`config.mk`:
```
export PLATFORM = ihp-sg13g2
export DESIGN_NAME = c64_dma_port_flat
export DESIGN_NICKNAME = d
export VERILOG_FILES = /design/src/rtl/c64_dma_port_pkg.sv /design/src/rtl/c64_dma_port_if.sv /design/src/rtl/c64_dma_port.sv /design/src/flat_wrapper.sv
export SDC_FILE = /design/constraint.sdc
export NUM_CORES = 1
export LEC_CHECK = 0
export ABC_AREA = 1
export BUFFER_PORTS_ARGS = -buffer_cell sg13g2_buf_2
export CAP_MARGIN = 20
export CORE_MARGIN = 25
export CORE_UTILIZATION = 54
export CTS_BUF_LIST = sg13g2_buf_2
export CTS_CLUSTER_DIAMETER = 120
export DETAILED_ROUTE_END_ITERATION = 6
export GPL_ROUTABILITY_DRIVEN = 0
export PLACE_DENSITY = 0.86
export REMOVE_ABC_BUFFERS = 1
export SLEW_MARGIN = 30
export SYNTH_ARGS = -nofsm -noshare
export SYNTH_HDL_FRONTEND = slang
export SYNTH_SLANG_ARGS = --single-unit
```
`constraint.sdc`:
```
create_clock -name clk -period 1.2 [get_ports clk]
set_input_delay 0.24 -clock clk [delete_from_list [all_inputs] [get_ports clk]]
set_output_delay 0.24 -clock clk [all_outputs]
set_load 0.005 [all_outputs]
```
`src/rtl/c64_dma_port_pkg.sv`:
```
// Shared types for the C64 expansion-port DMA responder.
// State encoding, C64 R/W polarity and counter sizing.
package c64_dma_port_pkg;

  typedef enum logic [2:0] {
    S_IDLE,
    S_ARM,
    S_WAIT_BA,
    S_ACCESS,
    S_HOLD
  } state_t;

  localparam logic C64_READ  = 1'b1;
  localparam logic C64_WRITE = 1'b0;

  function automatic int cnt_w(input int n);
    return (n < 1) ? 1 : $clog2(n + 1);
  endfunction

  function automatic logic c64_rw(input logic wr);
    return wr ? C64_WRITE : C64_READ;
  endfunction

endpackage

```
`src/rtl/c64_dma_port_if.sv`:
```
// DMA request toggle pair plus C64 expansion-port pins.
// slave = this port, master = DMA engine / board side.
interface c64_dma_port_if;
  import c64_dma_port_pkg::*;

  logic [15:0] dma_a;
  logic [7:0]  dma_d;
  logic        dma_rw;
  logic        dma_req;
  logic        dma_ack;
  logic [7:0]  dma_q;

  logic        phi2_start;
  logic        phi2_sample;
  logic        phi2_end;
  logic        ba;
  logic [7:0]  bus_d_in;

  logic        dma_n;
  logic [15:0] bus_a;
  logic        bus_a_oe;
  logic        bus_rw;
  logic [7:0]  bus_d;
  logic        bus_d_oe;

  modport slave (
    input  dma_a, dma_d, dma_rw, dma_req,
    input  phi2_start, phi2_sample, phi2_end,
    input  ba, bus_d_in,
    output dma_ack, dma_q, dma_n,
    output bus_a, bus_a_oe, bus_rw,
    output bus_d, bus_d_oe
  );

  modport master (
    output dma_a, dma_d, dma_rw, dma_req,
    output phi2_start, phi2_sample, phi2_end,
    output ba, bus_d_in,
    input  dma_ack, dma_q, dma_n,
    input  bus_a, bus_a_oe, bus_rw,
    input  bus_d, bus_d_oe
  );

endinterface

```
`src/rtl/c64_dma_port.sv`:
```
// Toggle-handshake responder: one C64 expansion-port
// cycle per dma_req toggle, /DMA held between bursts.
module c64_dma_port
  import c64_dma_port_pkg::*;
#(
  parameter int HOLD_PHI2 = 2
) (
  input  logic          clk,
  input  logic          reset_n,
  c64_dma_port_if.slave bus
);

  localparam int HW = cnt_w(HOLD_PHI2);

  state_t        state_q;
  logic [15:0]   a_q;
  logic [7:0]    d_q;
  logic          rw_q;
  logic          ack_q;
  logic [7:0]    q_q;
  logic          dma_n_q;
  logic          a_oe_q;
  logic          d_oe_q;
  logic          bus_rw_q;
  logic [15:0]   bus_a_q;
  logic [7:0]    bus_d_q;
  logic [HW-1:0] hold_q;
  logic          pending;
  logic          hold_last;

  assign pending   = bus.dma_req ^ ack_q;
  assign hold_last = (hold_q == HW'(1)) ||
                     (hold_q == '0);

  always_ff @(posedge clk or negedge reset_n) begin
    if (!reset_n) begin
      state_q  <= S_IDLE;
      a_q      <= '0;
      d_q      <= '0;
      rw_q     <= 1'b0;
      ack_q    <= 1'b0;
      q_q      <= '0;
      dma_n_q  <= 1'b1;
      a_oe_q   <= 1'b0;
      d_oe_q   <= 1'b0;
      bus_rw_q <= C64_READ;
      bus_a_q  <= '0;
      bus_d_q  <= '0;
      hold_q   <= '0;
    end else begin
      unique case (state_q)
        S_IDLE: begin
          if (pending) begin
            a_q     <= bus.dma_a;
            d_q     <= bus.dma_d;
            rw_q    <= bus.dma_rw;
            dma_n_q <= 1'b0;
            state_q <= S_ARM;
          end
        end
        // CPU must see /DMA through a whole phi1
        S_ARM: begin
          if (bus.phi2_end) state_q <= S_WAIT_BA;
        end
        S_WAIT_BA: begin
          if (bus.phi2_start && bus.ba) begin
            a_oe_q   <= 1'b1;
            d_oe_q   <= rw_q;
            bus_rw_q <= c64_rw(rw_q);
            bus_a_q  <= a_q;
            bus_d_q  <= d_q;
            state_q  <= S_ACCESS;
          end
        end
        S_ACCESS: begin
          if (bus.phi2_sample && !rw_q)
            q_q <= bus.bus_d_in;
          if (bus.phi2_end) begin
            a_oe_q   <= 1'b0;
            d_oe_q   <= 1'b0;
            bus_rw_q <= C64_READ;
            ack_q    <= ~ack_q;
            hold_q   <= HW'(HOLD_PHI2);
            if (HOLD_PHI2 == 0) begin
              dma_n_q <= 1'b1;
              state_q <= S_IDLE;
            end else begin
              state_q <= S_HOLD;
            end
          end
        end
        // a follow-on request beats hold expiry
        S_HOLD: begin
          if (pending) begin
            a_q     <= bus.dma_a;
            d_q     <= bus.dma_d;
            rw_q    <= bus.dma_rw;
            state_q <= S_WAIT_BA;
          end else if (bus.phi2_end) begin
            if (hold_last) begin
              dma_n_q <= 1'b1;
              state_q <= S_IDLE;
            end else begin
              hold_q <= hold_q - HW'(1);
            end
          end
        end
        default: state_q <= S_IDLE;
      endcase
    end
  end

  assign bus.dma_ack  = ack_q;
  assign bus.dma_q    = q_q;
  assign bus.dma_n    = dma_n_q;
  assign bus.bus_a    = bus_a_q;
  assign bus.bus_a_oe = a_oe_q;
  assign bus.bus_rw   = bus_rw_q;
  assign bus.bus_d    = bus_d_q;
  assign bus.bus_d_oe = d_oe_q;

endmodule

```
`src/flat_wrapper.sv`:
```
// flat-port wrapper written by rule: the top's interface ports become plain ports
module c64_dma_port_flat import c64_dma_port_pkg::*;
#(
  parameter int HOLD_PHI2 = 2
)
  (clk, reset_n, bus_dma_a, bus_dma_d, bus_dma_rw, bus_dma_req, bus_phi2_start, bus_phi2_sample, bus_phi2_end, bus_ba, bus_bus_d_in, bus_dma_ack, bus_dma_q, bus_dma_n, bus_bus_a, bus_bus_a_oe, bus_bus_rw, bus_bus_d, bus_bus_d_oe);
  c64_dma_port_if bus_i ();
  input  logic clk;
  input  logic reset_n;
  input wire logic [$bits(bus_i.dma_a)-1:0] bus_dma_a;
  input wire logic [$bits(bus_i.dma_d)-1:0] bus_dma_d;
  input wire logic [$bits(bus_i.dma_rw)-1:0] bus_dma_rw;
  input wire logic [$bits(bus_i.dma_req)-1:0] bus_dma_req;
  input wire logic [$bits(bus_i.phi2_start)-1:0] bus_phi2_start;
  input wire logic [$bits(bus_i.phi2_sample)-1:0] bus_phi2_sample;
  input wire logic [$bits(bus_i.phi2_end)-1:0] bus_phi2_end;
  input wire logic [$bits(bus_i.ba)-1:0] bus_ba;
  input wire logic [$bits(bus_i.bus_d_in)-1:0] bus_bus_d_in;
  output wire logic [$bits(bus_i.dma_ack)-1:0] bus_dma_ack;
  output wire logic [$bits(bus_i.dma_q)-1:0] bus_dma_q;
  output wire logic [$bits(bus_i.dma_n)-1:0] bus_dma_n;
  output wire logic [$bits(bus_i.bus_a)-1:0] bus_bus_a;
  output wire logic [$bits(bus_i.bus_a_oe)-1:0] bus_bus_a_oe;
  output wire logic [$bits(bus_i.bus_rw)-1:0] bus_bus_rw;
  output wire logic [$bits(bus_i.bus_d)-1:0] bus_bus_d;
  output wire logic [$bits(bus_i.bus_d_oe)-1:0] bus_bus_d_oe;
  assign bus_i.dma_a = bus_dma_a;
  assign bus_i.dma_d = bus_dma_d;
  assign bus_i.dma_rw = bus_dma_rw;
  assign bus_i.dma_req = bus_dma_req;
  assign bus_i.phi2_start = bus_phi2_start;
  assign bus_i.phi2_sample = bus_phi2_sample;
  assign bus_i.phi2_end = bus_phi2_end;
  assign bus_i.ba = bus_ba;
  assign bus_i.bus_d_in = bus_bus_d_in;
  assign bus_dma_ack = bus_i.dma_ack;
  assign bus_dma_q = bus_i.dma_q;
  assign bus_dma_n = bus_i.dma_n;
  assign bus_bus_a = bus_i.bus_a;
  assign bus_bus_a_oe = bus_i.bus_a_oe;
  assign bus_bus_rw = bus_i.bus_rw;
  assign bus_bus_d = bus_i.bus_d;
  assign bus_bus_d_oe = bus_i.bus_d_oe;
  c64_dma_port #(.HOLD_PHI2(HOLD_PHI2)) u_core (.clk(clk), .reset_n(reset_n), .bus(bus_i));
endmodule
```
==> run_results.csv <==
group,metric,value,unit
worst_setup_path,required,1.41,ns
timing,tightest_slew,0.239,ns
routing,routed.top_layer,"Metal4",
outcome,status,"finished, violations left",
timing,skew,0.0108,ns
layout,final_cell_mix,"100 x buf_2, 67 x dfrbpq_1, 44 x inv_1",
routing,wl_metal2,4.96,mm
routing,finalWirelength,9.45,mm
worst_setup_path,cp-start-kind,"register",
worst_setup_path,crit_arrival,1.27,ns
layout,synthToLayoutAreaGrowth,22.0,%
floorplan,initial_core_util,57.3,%
timing,drv_fanout,1,
grt,grt_remaining_overflow,0,
clock_tree,htreeDepth,4,
place,dpl.cell_count,346,
timing,finalHoldViolCount,0,
worst_hold_path,hp-class,"in -> reg",
logic_synthesis,ys_ff_latch,67,
worst_setup_path,setup.worst_path.start,"u_core.state_q[2]",
place,dp_hpwl,7.76,mm
timing,drv_slew,0,
grt,grt_pass1_wl,14.8,mm
power,cellLeakagePower,200,nW
clock_tree,cts_tree,"done",
floorplan,ioPinCount,77,
flow_run,cap_violations,0,
clock_tree,postCtsHoldBufs,0,
timing,finalSetupViolCount,0,
routing,wl_per_cell,25.1,um
floorplan,die_area,21200,um^2
logic_synthesis,synthesis.area,4940,um^2
timing,fmax,0.946,GHz
worst_setup_path,setup.worst_path.end_class,"register",
worst_setup_path,crit_slowest_cell,"dfrbpq_1",
clock_tree,cts_setup_buffers,0,
place,portBuffers,76,
worst_setup_path,regToRegStartpoint,"u_core.state_q[2]",
logic_synthesis,avgSynthCellArea,19.8,um^2
worst_hold_path,min_from,"bus_dma_a[12]",
worst_setup_path,path_buf_inv,2,
layout,finish.instance_area,6030,um^2
power,p_per_area,1220,nW/um^2
outcome,violations,"fanout limit",
worst_setup_path,path_delay_family,"simple AND/OR/NAND/NOR gates",
timing,period_minus_slack,1.06,ns
power,ir_worst_vdd,7600,uV
routing,firstDrtPassIters,4,
clock_tree,numCtsBuffers,17,
worst_setup_path,path_cells,"inv_1 > nand3_1 > inv_1 > nand2_1 > nand2_1 > nand2_1 > nand2_1 > nand2_1",
logic_synthesis,yosysUniqueCellTypes,18,
routing,antenna_left,0,
timing,fin_crit_sh,88.1,%
timing,rsz0062_at_grt,"false",
floorplan,coreArea,8620,um^2
layout,stdcell_count,376,
grt,grt_max_degree,17,
power,power,7.36,mW
grt,grt_pass1_vias,2215,
place,dpl_cell_area,5800,um^2
floorplan,taps,0,
clock_tree,root_buffer,"buf_2",
layout,layout-drive-gt1-share,27.9,%
layout,layout.nets,405,
timing,fin_setup_tns,0,ns
clock_tree,clock_path_buffers,2,
routing,drt-initial-drc-count,148,
floorplan,die_y,146,um
worst_setup_path,slowest_delay,0.23,ns
routing,post-route-drc-count,0,
logic_synthesis,yosysSeqAreaShare,66.4,%
logic_synthesis,netlist_instances,249,
floorplan,die_x,146,um
clock_tree,cts_sinks,67,
routing,dr_wl_metal4,186,um
routing,vias,2033,
clock_tree,clkTransAtPathRegs,0.06,ns
grt,grt_usage,6.41,%
floorplan,row_count,24,
timing,max-slew-margin-rel,90.5,%
grt,antenna_found_initial,0,
logic_synthesis,ys_warn_count,1,
worst_setup_path,cp_max_fo,5,
clock_tree,clk_latency,0.32,ns
layout,num_antenna_cells,0,
routing,vias_per_cell,5.41,
worst_setup_path,worst-setup-path-type,"reg -> reg",
routing,wl_metal3,4.30,mm
layout,final_common_cell,"buf_2",
worst_setup_path,cpMostUsedCell,"nand2_1",
-- cells by family (layout without fill, tap and decap cells) --
| kind of cell | Yosys count | after routing | synth area share (%) |
|---|---|---|---|
| and+or+nand+nor | 77 | 77 | 12.0 |
| DFF | 67 | 67 | 66.4 |
| AOI/OAI and AO/OA | 40 | 40 | 7.38 |
| buffers and inverters | 40 | 167 | 5.14 |
| muxes | 23 | 23 | 8.45 |
| xor gates and xnor gates | 2 | 2 | 0.588 |
-- cell usage after synthesis --
master     n  area [um^2]
nand2b_1   1         9.07
mux2_1    23          417
buf_4      2         29.0
nor2_1    24          174
xor2_1     1         14.5
a21oi_1   18          163
nand2_1   39          283
nor3_2     1         16.3
dfrbpq_1  67         3280
nor3_1     2         18.1
a22oi_1    1         10.8
buf_2      3         27.2
inv_1     31          169
o21ai_1   21          191
nand3_1    9         81.6
xnor2_1    1         14.5
buf_1      4         29.0
nand2_2    1         10.9
-- area by class of cell --
cell class	count	area, um^2
Clock buffer	17	154
Clock inverter	13	70.8
Fill cell	406	2590
Inverter	31	169
Multi-Input combinational cell	142	1410
Sequential cell	67	3280
Timing Repair Buffer	106	943
-- layer usage --
metal	global-route usage, %	vias up
Metal5	0	-
Metal4	0.128	0
Metal3	10.2	38
Metal1	-	1097
Metal2	15.9	898
-- flip-flops by register name, summed over array words and instances, names as in the netlist --
| signal | count |
|---|---|
| u_core.bus.bus_a_oe | 1 |
| u_core.d_q | 8 |
| u_core.bus.dma_n | 1 |
| u_core.rw_q | 1 |
| u_core.hold_q | 2 |
| u_core.a_q | 16 |
| u_core.bus.bus_rw | 1 |
| u_core.bus.bus_a | 16 |
| u_core.bus.dma_ack | 1 |
| u_core.bus.bus_d | 8 |
| u_core.state_q | 3 |
| u_core.bus.bus_d_oe | 1 |
| u_core.bus.dma_q | 8 |
-- path summary, 6_finish.rpt --
kind,end,slack [ns],cells past startpoint
hold / removal,u_core.a_q[12],0.1,3
max in group asynchronous,u_core.bus.dma_q[4],0.71,3
setup / recovery,u_core.hold_q[1],0.14,8
min in group asynchronous,u_core.a_q[3],0.16,1
hold reg to reg,u_core.bus.bus_d[3],0.30,2
setup reg to reg,u_core.hold_q[1],0.14,8
-- report_power, final --
part / internal (mW) / total, mW / switching [mW]
registers: 4.42 / 4.75 / 0.325
logic: 0.919 / 1.81 / 0.886
clock network: 0.307 / 0.809 / 0.501
total: 5.65 / 7.36 / 1.71
-- tightest hold or removal path: cells and delay by family --
family	cells	cell delay, ns
buffers and inverters	1	0.06
AOI/OAI and AO/OA	1	0.03
and+or+nand+nor	1	0.06
-- per-stage QoR --
step / hold slack [ns] / utilization, % / setup WS [ns]
floorplan: 0.265 / - / -0.313
global placement: 0.278 / 67.3 / 0.181
detailed placement: 0.282 / 67.3 / 0.111
CTS: 0.0657 / 69.9 / 0.114
global route: 0.0458 / 69.9 / 0.0212
finish: 0.0955 / 69.9 / 0.142
-- timing repair --
action	in CTS	in global routing
resized for setup	0	1
setup endpoints to repair	0	1
hold endpoints to repair	0	0
(Power assumes the default switching activity.)
